--- config.mk ---
export PLATFORM = ihp-sg13g2
export DESIGN_NAME = serial_adder_ctrl
export DESIGN_NICKNAME = d
export VERILOG_FILES = /design/src/rtl/serial_adder_ctrl.sv
export SDC_FILE = /design/constraint.sdc
export NUM_CORES = 1
export LEC_CHECK = 0
export ABC_AREA = 1
export BUFFER_PORTS_ARGS = -buffer_cell sg13g2_buf_2
export CAP_MARGIN = 40
export CORE_AREA = 18 18 114 117
export CTS_CLUSTER_DIAMETER = 200
export CTS_CLUSTER_SIZE = 7
export DETAILED_ROUTE_END_ITERATION = 12
export DIE_AREA = 0 0 132 135
export GPL_ROUTABILITY_DRIVEN = 0
export PLACE_DENSITY = 0.65
export SLEW_MARGIN = 20
export SYNTH_ARGS = -nofsm -noshare
export SYNTH_HDL_FRONTEND = slang
export SYNTH_SLANG_ARGS = --single-unit
--- constraint.sdc ---
create_clock -name clk -period 1.6 [get_ports clk]
set_clock_uncertainty 0.2 [all_clocks]
set_input_delay 0.08 -clock clk [delete_from_list [all_inputs] [get_ports clk]]
set_output_delay 0.08 -clock clk [all_outputs]
set_load 0.005 [all_outputs]
--- src/rtl/serial_adder_ctrl.sv ---
// rtl/serial_adder_ctrl.sv - bit-serial WIDTH-bit adder (two half_adder_df cells + carry flop) with start/ready/done handshake
// Optional subtract mode enabled by defining SERIAL_ADDER_SUB_EN.

module half_adder_df (
    input  logic a_i,
    input  logic b_i,
    output logic sum_o,
    output logic carry_o
);
    assign sum_o   = a_i ^ b_i;
    assign carry_o = a_i & b_i;
endmodule

module serial_adder_ctrl #(
    parameter int WIDTH = 8
) (
    input  logic             clk,
    input  logic             rst_n,
    input  logic             start,
    input  logic [WIDTH-1:0] a,
    input  logic [WIDTH-1:0] b,
    input  logic             cin,
`ifdef SERIAL_ADDER_SUB_EN
    input  logic             sub,
`endif
    output logic             ready,
    output logic             busy,
    output logic             done,
    output logic [WIDTH-1:0] sum,
    output logic             cout
);
    localparam int CNT_W = $clog2(WIDTH) + 1;
    localparam logic [CNT_W-1:0] LAST_CNT = CNT_W'(WIDTH - 1);

    typedef enum logic [1:0] {S_IDLE, S_RUN, S_DONE} state_t;

    state_t             state_q, state_d;
    logic [WIDTH-1:0]   a_sh_q, a_sh_d;
    logic [WIDTH-1:0]   b_sh_q, b_sh_d;
    logic [WIDTH-1:0]   r_sh_q, r_sh_d;
    logic               c_q, c_d;
    logic [CNT_W-1:0]   cnt_q, cnt_d;
    logic [WIDTH-1:0]   sum_q, sum_d;
    logic               cout_q, cout_d;

    logic ha0_sum, ha0_carry, ha1_sum, ha1_carry;
    logic [WIDTH-1:0] b_load;
    logic             c_load;

    half_adder_df u_ha0 (
        .a_i     (a_sh_q[0]),
        .b_i     (b_sh_q[0]),
        .sum_o   (ha0_sum),
        .carry_o (ha0_carry)
    );

    half_adder_df u_ha1 (
        .a_i     (ha0_sum),
        .b_i     (c_q),
        .sum_o   (ha1_sum),
        .carry_o (ha1_carry)
    );

`ifdef SERIAL_ADDER_SUB_EN
    // Subtraction as a + ~b + 1: the forced carry-in supplies the +1.
    assign b_load = sub ? ~b : b;
    assign c_load = sub ? 1'b1 : cin;
`else
    assign b_load = b;
    assign c_load = cin;
`endif

    always_ff @(posedge clk or negedge rst_n) begin
        if (!rst_n) begin
            state_q <= S_IDLE;
            a_sh_q  <= '0;
            b_sh_q  <= '0;
            r_sh_q  <= '0;
            c_q     <= 1'b0;
            cnt_q   <= '0;
            sum_q   <= '0;
            cout_q  <= 1'b0;
        end else begin
            state_q <= state_d;
            a_sh_q  <= a_sh_d;
            b_sh_q  <= b_sh_d;
            r_sh_q  <= r_sh_d;
            c_q     <= c_d;
            cnt_q   <= cnt_d;
            sum_q   <= sum_d;
            cout_q  <= cout_d;
        end
    end

    always_comb begin
        state_d = state_q;
        a_sh_d  = a_sh_q;
        b_sh_d  = b_sh_q;
        r_sh_d  = r_sh_q;
        c_d     = c_q;
        cnt_d   = cnt_q;
        sum_d   = sum_q;
        cout_d  = cout_q;
        case (state_q)
            S_IDLE: begin
                if (start) begin
                    a_sh_d  = a;
                    b_sh_d  = b_load;
                    c_d     = c_load;
                    cnt_d   = '0;
                    state_d = S_RUN;
                end
            end
            S_RUN: begin
                // Result bits enter at the MSB so the LSB lands at bit 0 after WIDTH shifts.
                r_sh_d = {ha1_sum, r_sh_q[WIDTH-1:1]};
                c_d    = ha0_carry | ha1_carry;
                a_sh_d = a_sh_q >> 1;
                b_sh_d = b_sh_q >> 1;
                cnt_d  = cnt_q + CNT_W'(1);
                if (cnt_q == LAST_CNT) begin
                    sum_d   = r_sh_d;
                    cout_d  = c_d;
                    state_d = S_DONE;
                end
            end
            S_DONE: begin
                state_d = S_IDLE;
            end
            default: begin
                state_d = S_IDLE;
            end
        endcase
    end

    assign ready = (state_q == S_IDLE);
    assign busy  = (state_q == S_RUN);
    assign done  = (state_q == S_DONE);
    assign sum   = sum_q;
    assign cout  = cout_q;
endmodule

Yosys cells after proc, flatten, opt, wreduce, memory -nomap -nowiden --
Cells that the tools add are included.
Storage, ports and cells: flip-flop bits (word level) 40, input port bits 20, word-level logic and storage cells 35
Cells by class: add/sub/neg operators 1, eq/ne operators 5, multiplexer cells 11, bitwise gates (word level) 5, reductions and logical operators 5
Operator list (count):
- 8-bit one-hot mux with 2 select lines | 2
- 8-bit 2-to-1 mux | 2
- 4-bit one-hot mux with 2 select lines | 1
- 2-bit AND reduction | 3
- 4-bit by 1-bit adder with 4-bit output, second input constant | 1
- 4-bit by 3-bit equality test with 1-bit output, second input constant | 1
- 2-bit 2-to-1 mux | 2
- 4-bit 2-to-1 mux | 1
- 2-bit one-hot mux with 2 select lines | 1
- 1-bit AND | 2
- 2-bit by 1-bit equality test with 1-bit output, second input constant | 1
- 2-bit equality test, second input constant | 1
- 2-bit logical NOT | 1
- 2-bit by 1-bit inequality test with 1-bit output, second input constant | 1
- 2-bit inequality test, second input constant | 1
- 1-bit one-hot mux with 2 select lines | 1
- 2-bit nonzero test | 1
- 1-bit bitwise XOR | 2
- 1-bit 2-to-1 mux | 1
- 1-bit OR | 1

Longest topological paths before layout --
Gate-level depths: netlist of run 1.
depth after elaboration 4, mapped depth 6, depth with buffers taken out 6

Cells and area by module --
A second synthesis of run 1 with hierarchy kept.
Second synthesis, totals: cell total of the unflattened synthesis 202, area, all modules 3253.2 µm²
Modules (own cells, without submodules):
- serial_adder_ctrl | times used 1, cells each 196, area an instance 3198.8 µm², sequential area each 1910.6 µm²
- half_adder_df | times used 2, cells each 3, area an instance 27.2 µm², sequential area each 0.0 µm²

Worst setup path after synthesis of run 1 --
OpenSTA, ideal clock, no wires.
path kind register to register, start point reg state_q[0], end point reg a_sh_q[0], data arrival time 0.730 ns, data required time 1.275 ns, slack 0.545 ns, stages on the path, launching flop included 6, path buffers 1, period minus slack after synthesis 1.055 ns, cells stage by stage dfrbpq_1 o21ai_1 inv_1 buf_2 nor2_1 a21oi_1
On the way: word-level cells in the longest chain between the ends 3, elaborated cells on any way between the ends 6, those cells by class 2 x eq/ne; 1 x mux; 3 x reduce/logical
Ends and longest elaborated chain:
- start: declaration | line 37 | state_t state_q, state_d;
- start signal: assignment | line 84 | state_q <= state_d;
- 2-bit by 1-bit equality test with 1-bit output / 2-bit logical NOT (equally long branches) | line 104 | case (state_q)
- 2-bit nonzero test (no source line) / 2-bit inequality test (equally long branches)
- 2-bit AND reduction (no source line)
- end signal: assignment | line 85 | a_sh_q <= a_sh_d;
- end: declaration | line 38 | logic [WIDTH-1:0] a_sh_q, a_sh_d;
Several ways; a longest one is shown, not always the timed one. A chain may end at the register's enable or synchronous reset.

Worst setup path in the final report of run 1 --
start point in start, end point reg a_sh_q[7]
On the way: word-level cells in the longest chain between the ends 2
Ends and longest elaborated chain:
- start: declaration | line 19 | input logic start,
- 2-bit inequality test (no source line)
- 2-bit AND reduction (no source line)
Every way passes these cells.

==> results_dict.tcl, run 1 <==
set metrics [dict create \
    status "finished, final reports clean" \
    hold_viol 0 \
    cts_buffer_depth 2 \
    tap_cells 0 \
    synth_top_cell_by_area "dfrbpq_1" \
    gr-total-overflow 0 \
    route.metal3.wl_um 2580 \
    ys_types 14 \
    synth.cell_area_um2 3140 \
    n_antenna_cell 0 \
    final_area_um2 4010 \
    coreArea_um2 9030 \
    drive_gt1_share_pct 16.2 \
    fmax_mhz 701 \
    io_buffers 31 \
    grt_max_degree 9 \
    pre_cts_slack_ps 302 \
    vias 1471 \
    netlist.area_leader.share_pct 60.9 \
    grt_pass1_vias 1586 \
    first_pass_iters 4 \
    synth_seq_cells 39 \
    top_layer "Metal4" \
    cts_made_buffers 9 \
    ctsHoldBuffers 22 \
    routedLengthmetal2_um 2870 \
    place_area_um2 3510 \
    dr_wl_metal4_um 46 \
    path_max_fanout 5 \
    synth_common_cells "nand2_1, dfrbpq_1, nor2_1" \
    peakVddDrop_v 0.00642 \
    final_nets 293 \
    crit_arrival_ps 1330 \
    yosysWarnings 1 \
    max_cap_violations 0 \
    start_kind "input pin" \
    drv_fanout 0 \
    wl_um 5500 \
    worstMarginPinSlew_ps 233 \
    die-area_um2 17800 \
    avgSynthCellArea_um2 16.0 \
    hold_path.class "flip-flop to flip-flop" \
    grt_usage_pct 4.72 \
    layout_setup_ws_ps 173 \
    slew_viol_final 0 \
    synth_nets 216 \
    dp_hpwl_um 4000 \
    post-route-drc-count 0 \
    ys_top_cells_by_area "dfrbpq_1, nand2_1, o21ai_1" \
    fin_crit_sh_pct 89.2 \
    h-tree-depth 3 \
    ctsRootBufferMaster "buf_4" \
    rows 25 \
    p_leak_nw 333 \
    cts_sinks 39 \
    cts_tree "done" \
    r2r_setup_slack_ps 240 \
    synth_seq_area_share_pct 60.9 \
    powerDensity_nw_per_um2 857 \
    ioPinCount 32 \
    initial_core_util_pct 34.8 \
    criticalPathCategory "input pin to flip-flop" \
    fin_tns_setup_ps 0 \
    finalCriticalPeriod_ps 1430 \
    fp.dieW_um 132 \
    grt_pass1_wl_um 9380 \
    antenna_found_initial 0 \
    ant_nets 0 \
    post_cts_resized 0 \
    setup_viol 0 \
    synthFlopType "dfrbpq_1" \
    wl_per_cell_um 20.2 \
    chipHeight_um 135 \
    clk_pin_slew_ps 40 \
    postCtsSetupBuffers 0 \
    rsz0062_at_grt "false" \
    yosysMostFrequentCell "nand2_1" \
    syn2layout_area_growth_pct 27.8 \
    slew_headroom_pct 90.7 \
    syn_inst 196 \
    crit_required_ps 1500 \
    avgViaCountPerCell 5.41 \
    clock_latency_ps 220 \
    cp-end-kind "flip-flop" \
    drtIter0Drc 81 \
]
-- cell families (layout without fill, tap and decap cells) --
kind of cell	Yosys count	count (layout)	share of synthesized area [%]
buffers and inverters	20	96	3.93
flip-flops	39	39	60.9
XOR/XNOR	1	1	0.463
AO/OA/AOI/OAI	42	42	12.1
AND/OR/NAND/NOR	94	94	22.6
-- routing by layer --
metal | vias up | global-route usage, %
Metal1 | 814 | -
Metal2 | 651 | 12.1
Metal3 | 6 | 7.46
Metal4 | 0 | 0
Metal5 | - | 0
-- per-stage QoR --
| stage | total power, mW | hold WS [ps] | util, % | cells |
|---|---|---|---|---|
| after global placement | 2.97 | 65.6 | 38.9 | 240 |
| after CTS | 3.47 | 88.9 | 44.4 | 272 |
| after global routing | 3.68 | 107 | 44.4 | 272 |
| after detailed placement | 2.99 | 61.4 | 38.9 | 240 |
| after floorplan | 2.66 | -23.0 | - | 196 |
| final | 3.43 | 85.2 | 44.4 | 272 |
-- worst max-delay path: stages --
cell	delay (ps)
dlygate4sd3_1	360
buf_2	90
o21ai_1	120
buf_1	160
nand2_1	70
o21ai_1	50
dlygate4sd3_1	390
-- placed cells by master, fill, tap and decap left out --
| master | synthesis | layout |
|---|---|---|
| nor2_1 | 25 | 25 |
| nand4_1 | 1 | 1 |
| a21oi_1 | 19 | 19 |
| nand3_1 | 5 | 5 |
| nand2_1 | 61 | 61 |
| dlygate4sd3_1 | 0 | 22 |
| nor3_2 | 1 | 1 |
| buf_4 | 0 | 9 |
| buf_1 | 5 | 18 |
| buf_2 | 1 | 32 |
| xnor2_1 | 1 | 1 |
| dfrbpq_1 | 39 | 39 |
| nor2_2 | 1 | 1 |
| inv_2 | 1 | 1 |
| o21ai_1 | 23 | 23 |
| inv_1 | 13 | 14 |
-- flip-flops by register name, summed over array words and instances (netlist names) --
signal,count
state_q,2
a_sh_q,8
sum,8
b_sh_q,8
cout,1
r_sh_q,7
c_q,1
cnt_q,4
-- path summary, 6_finish.rpt --
check	endpoint	start	depth (start not counted)
max	a_sh_q[7]	start	7
min	sum[6]	sum[6]	2
max reg2reg	a_sh_q[7]	state_q[1]	6
min reg2reg	sum[6]	sum[6]	2
max in group asynchronous	sum[4]	rst_n	4
min in group asynchronous	a_sh_q[1]	rst_n	2
-- cell type report --
class / instances / area [µm²]
multi-input combinational: 137 / 1100
fill: 566 / 5020
clock buffer: 9 / 131
inverter: 14 / 78.0
timing repair buffer: 72 / 780
sequential: 39 / 1910
clock inverter: 1 / 5.44
-- power by group --
| group | internal (mW) | switching [mW] |
|---|---|---|
| clock network | 0.208 | 0.211 |
| logic | 0.392 | 0.521 |
| registers | 1.94 | 0.162 |
| total | 2.54 | 0.893 |
Note: power is estimated with default switching activity, not from simulation.
==> inputs of run 2 (changes only) <==
- CORE_AREA: 18 18 114 117 -> 18 18 116 119
- DIE_AREA: 0 0 132 135 -> 0 0 134 137
- PLACE_DENSITY: 0.65 -> 0.63
==> results_dict.tcl, run 2 (synthesis results as in run 1) <==
set metrics [dict create \
    n_antenna_cell 0 \
    grt_pass1_wl_um 9430 \
    fp.dieW_um 134 \
    clock_latency_ps 230 \
    drtIter0Drc 78 \
    grt.busiest_layer "Metal2" \
    swShare_pct 26.3 \
    dp_hpwl_um 4220 \
    start_kind "input pin" \
    setup_viol 0 \
    fin_tns_setup_ps 0 \
    criticalPathCategory "input pin to flip-flop" \
    cts_made_buffers 9 \
    layout_setup_ws_ps 182 \
    mostFrequentLayoutCells "nand2_1, dfrbpq_1, buf_2" \
    worstMarginPinSlew_ps 228 \
    drive_gt1_share_pct 16.1 \
    combPwrFrac_pct 26.7 \
    final_cells 273 \
    coreArea_um2 9580 \
    path_max_fanout 5 \
    antenna_found_initial 0 \
    cp-end-kind "flip-flop" \
    rsz0062_at_grt "false" \
    pre_cts_slack_ps 366 \
    hold_viol 0 \
    crit_required_ps 1510 \
    hp-start "sum[4]" \
    use_metal4_pct 0 \
    vias 1478 \
    worst_path_max_delay_cell "dlygate4sd3_1" \
    finalCriticalPeriod_ps 1420 \
    slew_viol_final 0 \
    fin_crit_sh_pct 88.6 \
    fillers 598 \
    grtUsagemetal2_pct 11.2 \
    regToRegStartpoint "state_q[1]" \
    cts_sinks 39 \
    syn2layout_area_growth_pct 28.0 \
    final_common_cell "nand2_1" \
    multi_input_area_um2 1100 \
    cp_slowest_stage_delay_ps 390 \
    gr-usage-metal3_pct 7.46 \
    power_frac_seq_pct 61.1 \
    status "finished, final reports clean" \
    slew_headroom_pct 90.9 \
    grt_usage_pct 4.58 \
    power_mw 3.44 \
    io_buffers 31 \
    clkPwrFrac_pct 12.2 \
    cts_tree "done" \
    min_to "sum[4]" \
    first_pass_iters 4 \
    r2r_cells 6 \
    ioPinCount 32 \
    internal-power_mw 2.54 \
    tap_cells 0 \
    post-route-drc-count 0 \
    hold_path.class "flip-flop to flip-flop" \
    place_inst 241 \
    crit_chain "dlygate4sd3_1, buf_2, o21ai_1, buf_1, nand2_1, o21ai_1, dlygate4sd3_1" \
    avgViaCountPerCell 5.41 \
    final_nets 294 \
    chipHeight_um 137 \
    fmax_mhz 705 \
    h-tree-depth 3 \
    crit_arrival_ps 1330 \
    wl_um 5560 \
    wl_per_cell_um 20.4 \
    cts_buffer_depth 2 \
    drv_fanout 0 \
    max_cap_violations 0 \
    ff_latch_area_um2 1910 \
    p_leak_nw 369 \
    final_area_um2 4020 \
    clk_pin_slew_ps 40 \
    gr-total-overflow 0 \
    initial_core_util_pct 32.8 \
    powerDensity_nw_per_um2 858 \
    grt_max_degree 9 \
    die-area_um2 18400 \
    grt_pass1_vias 1613 \
    peakVddDrop_v 0.00754 \
    rows 26 \
    place_area_um2 3520 \
    rr_endpoint "a_sh_q[7]" \
    ctsRootBufferMaster "buf_4" \
    hold_path_depth 2 \
    r2r_setup_slack_ps 240 \
    power_switching_uw 905 \
    ant_nets 0 \
]
## run 2: changes by cell type in the layout (fill, tap and decap cells not counted), sizes merged
cell | previous run | this run
buf | 59 | 60
## run 2: layout make-up
class / count / share of cell area, %
timing repair buffer: 73 / 19.6
inverter: 14 / 1.94
clock buffer: 9 / 3.25
multi-input combinational: 137 / 27.5
clock inverter: 1 / 0.136
sequential: 39 / 47.6
## run 2: metrics by stage
stage / utilization (%) / hold slack, ps
4_1_cts: 41.9 / 88.9
6_report: 41.9 / 85.6
3_3_place_gp: 36.8 / 60.0
3_5_place_dp: 36.8 / 65.6
5_1_grt: 41.9 / 111
2_1_floorplan: - / -23.0
## run 2: how the worst max path moves through the flow
stage	from	endpoint	slack [ps]	depth (start not counted)
5_1_grt	start	a_sh_q[7]	150	7
3_3_place_gp	state_q[0]	r_sh_q[4]	400	6
4_1_cts	start	b_sh_q[7]	200	7
2_1_floorplan	state_q[0]	a_sh_q[0]	540	5
3_5_place_dp	state_q[0]	sum[1]	370	7
6_report	start	a_sh_q[7]	180	7
## run 2: routing by layer
layer / wire length, µm / part of all wire, % / up-vias
Metal4: 37 / 0.67 / 0
Metal2: 2900 / 52 / 653
Metal1: - / - / 813
Metal5: 0 / 0 / -
Metal3: 2620 / 47 / 12
## run 2: worst max-delay path, delay by kind of cell
| family | cells | cell delay (ps) |
|---|---|---|
| buf+inv | 4 | 1010 |
| simple gates | 1 | 70 |
| compound gates | 2 | 160 |
## run 2: what timing repair did
action / in CTS / in global routing
endpoints found under the setup margin: 0 / 0
endpoints found under the hold margin: 22 / 0
gates resized for setup: 0 / 0
setup buffers: 0 / 0
hold buffers: 22 / 0
## run 2: power groups by stage
stage | logic (mW) | registers (mW) | clock network, mW
detailed placement | 0.881 | 2.12 | 0
CTS | 0.930 | 2.11 | 0.431
global placement | 0.867 | 2.11 | 0
finish | 0.919 | 2.10 | 0.421
global route | 1.06 | 2.15 | 0.480
floorplan | 0.578 | 2.08 | 0
==> inputs of run 3 (changes only) <==
==> constraint.sdc (replaced) <==
create_clock -name clk -period 1.6 [get_ports clk]
set_clock_uncertainty 0.2 [all_clocks]
set_input_delay 0.16 -clock clk [delete_from_list [all_inputs] [get_ports clk]]
set_output_delay 0.16 -clock clk [all_outputs]
set_load 0.005 [all_outputs]
==> results_dict.tcl, run 3 (synthesis results as in run 1) <==
set metrics [dict create \
    drive_gt1_share_pct 16.2 \
    syn2layout_area_growth_pct 26.9 \
    final_common_cell "nand2_1" \
    cts_sinks 39 \
    route.metal3.wl_um 2570 \
    fillers 604 \
    antenna_found_initial 0 \
    peakVddDrop_v 0.00330 \
    p_leak_nw 370 \
    grt_usage_pct 4.31 \
    setup_viol 0 \
    powerDensity_nw_per_um2 861 \
    layout_setup_ws_ps 178 \
    vias 1472 \
    h-tree-depth 3 \
    wl_um 5450 \
    cts_tree "done" \
    drtIter0Drc 54 \
    hold_viol 0 \
    status "finished, final reports clean" \
    fp.dieW_um 134 \
    fmax_mhz 703 \
    chipHeight_um 137 \
    coreArea_um2 9580 \
    ant_nets 0 \
    initial_core_util_pct 32.8 \
    rows 26 \
    max_cap_violations 0 \
    routedLengthmetal2_um 2870 \
    postCtsSetupBuffers 0 \
    grt_max_degree 9 \
    crit_required_ps 1240 \
    hold_path.class "input pin to flip-flop" \
    wl_per_cell_um 20.0 \
    post-route-util_pct 41.6 \
    start_kind "flip-flop" \
    tap_cells 0 \
    avgViaCountPerCell 5.41 \
    pre_cts_slack_ps 344 \
    final_nets 293 \
    fin_crit_sh_pct 88.9 \
    n_antenna_cell 0 \
    rsz0062_at_grt "false" \
    cp-end-kind "output port" \
    criticalPathCategory "flip-flop to output port" \
    ctsRootBufferMaster "buf_4" \
    hold_ws_ps 58.7 \
    worstMarginPinSlew_ps 223 \
    finalCriticalPeriod_ps 1420 \
    ff_latch_area_um2 1910 \
    fin_tns_setup_ps 0 \
    io_buffers 31 \
    multi_input_area_um2 1100 \
    gr-total-overflow 0 \
    dp_hpwl_um 4150 \
    clk_pin_slew_ps 40 \
    path_max_fanout 8 \
    grt_pass1_wl_um 8850 \
    first_pass_iters 4 \
    slew_viol_final 0 \
    dr_wl_metal4_um 7 \
    die-area_um2 18400 \
    power_mw 3.43 \
    ioPinCount 32 \
    post-route-drc-count 0 \
    drv_fanout 0 \
    slew_headroom_pct 91.1 \
    clock_latency_ps 230 \
    mostFrequentLayoutCells "nand2_1, dfrbpq_1, buf_2" \
    grt_pass1_vias 1503 \
    cts_made_buffers 9 \
    crit_arrival_ps 1060 \
    cts_buffer_depth 2 \
]
==> run 3: cell count changes in the layout (fill, tap and decap cells not counted), sizes merged <==
| cell | previous run | this run |
|---|---|---|
| buf | 60 | 62 |
| dlygate4sd3 | 22 | 19 |
==> run 3: routing by layer <==
metal	part of all wire, %	GRT usage, %	vias up
Metal3	47	7.13	4
Metal4	0.13	0	0
Metal5	0	0	-
Metal2	53	10.4	653
Metal1	-	-	815
==> run 3: power by group <==
part           total (mW)  internal (mW)  switching [mW]
Sequential           2.10           1.94           0.157
Combinational       0.911          0.378           0.533
Clock               0.419          0.208           0.211
==> run 3: timing repair <==
action                    CTS  global route
hold buffers               19             0
resized for setup           0             0
hold endpoints to repair   20             0
==> run 3: path summary, 6_finish.rpt <==
kind                            start  slack, ps    endpoint  cells past startpoint
min                             start         60  state_q[0]                      3
min reg2reg                    sum[5]         90      sum[5]                      2
max reg2reg                state_q[0]        330      sum[0]                      7
min in group asynchronous       rst_n        300   r_sh_q[2]                      2
max in group asynchronous       rst_n        460   r_sh_q[6]                      4
max                        state_q[0]        180        busy                      5
==> run 3: critical path: stages (launching register included) <==
cell	delay [ps]
dfrbpq_1	210
inv_1	70
nor2_2	120
buf_1	150
buf_1	170
buf_2	110
==> run 3: through the flow <==
| step | instance area [µm²] | std cells |
|---|---|---|
| 2_1_floorplan | 3140 | 196 |
| 3_3_place_gp | 3530 | 243 |
| 3_5_place_dp | 3530 | 243 |
| 4_1_cts | 3980 | 272 |
| 5_1_grt | 3980 | 272 |
| 6_report | 3980 | 272 |
==> run 3: cell type report <==
cell class	count	area share, %
Clock buffer	9	3.28
Timing Repair Buffer	72	18.9
Multi-Input combinational cell	137	27.7
Clock inverter	1	0.137
Sequential cell	39	48.0
Inverter	14	1.96
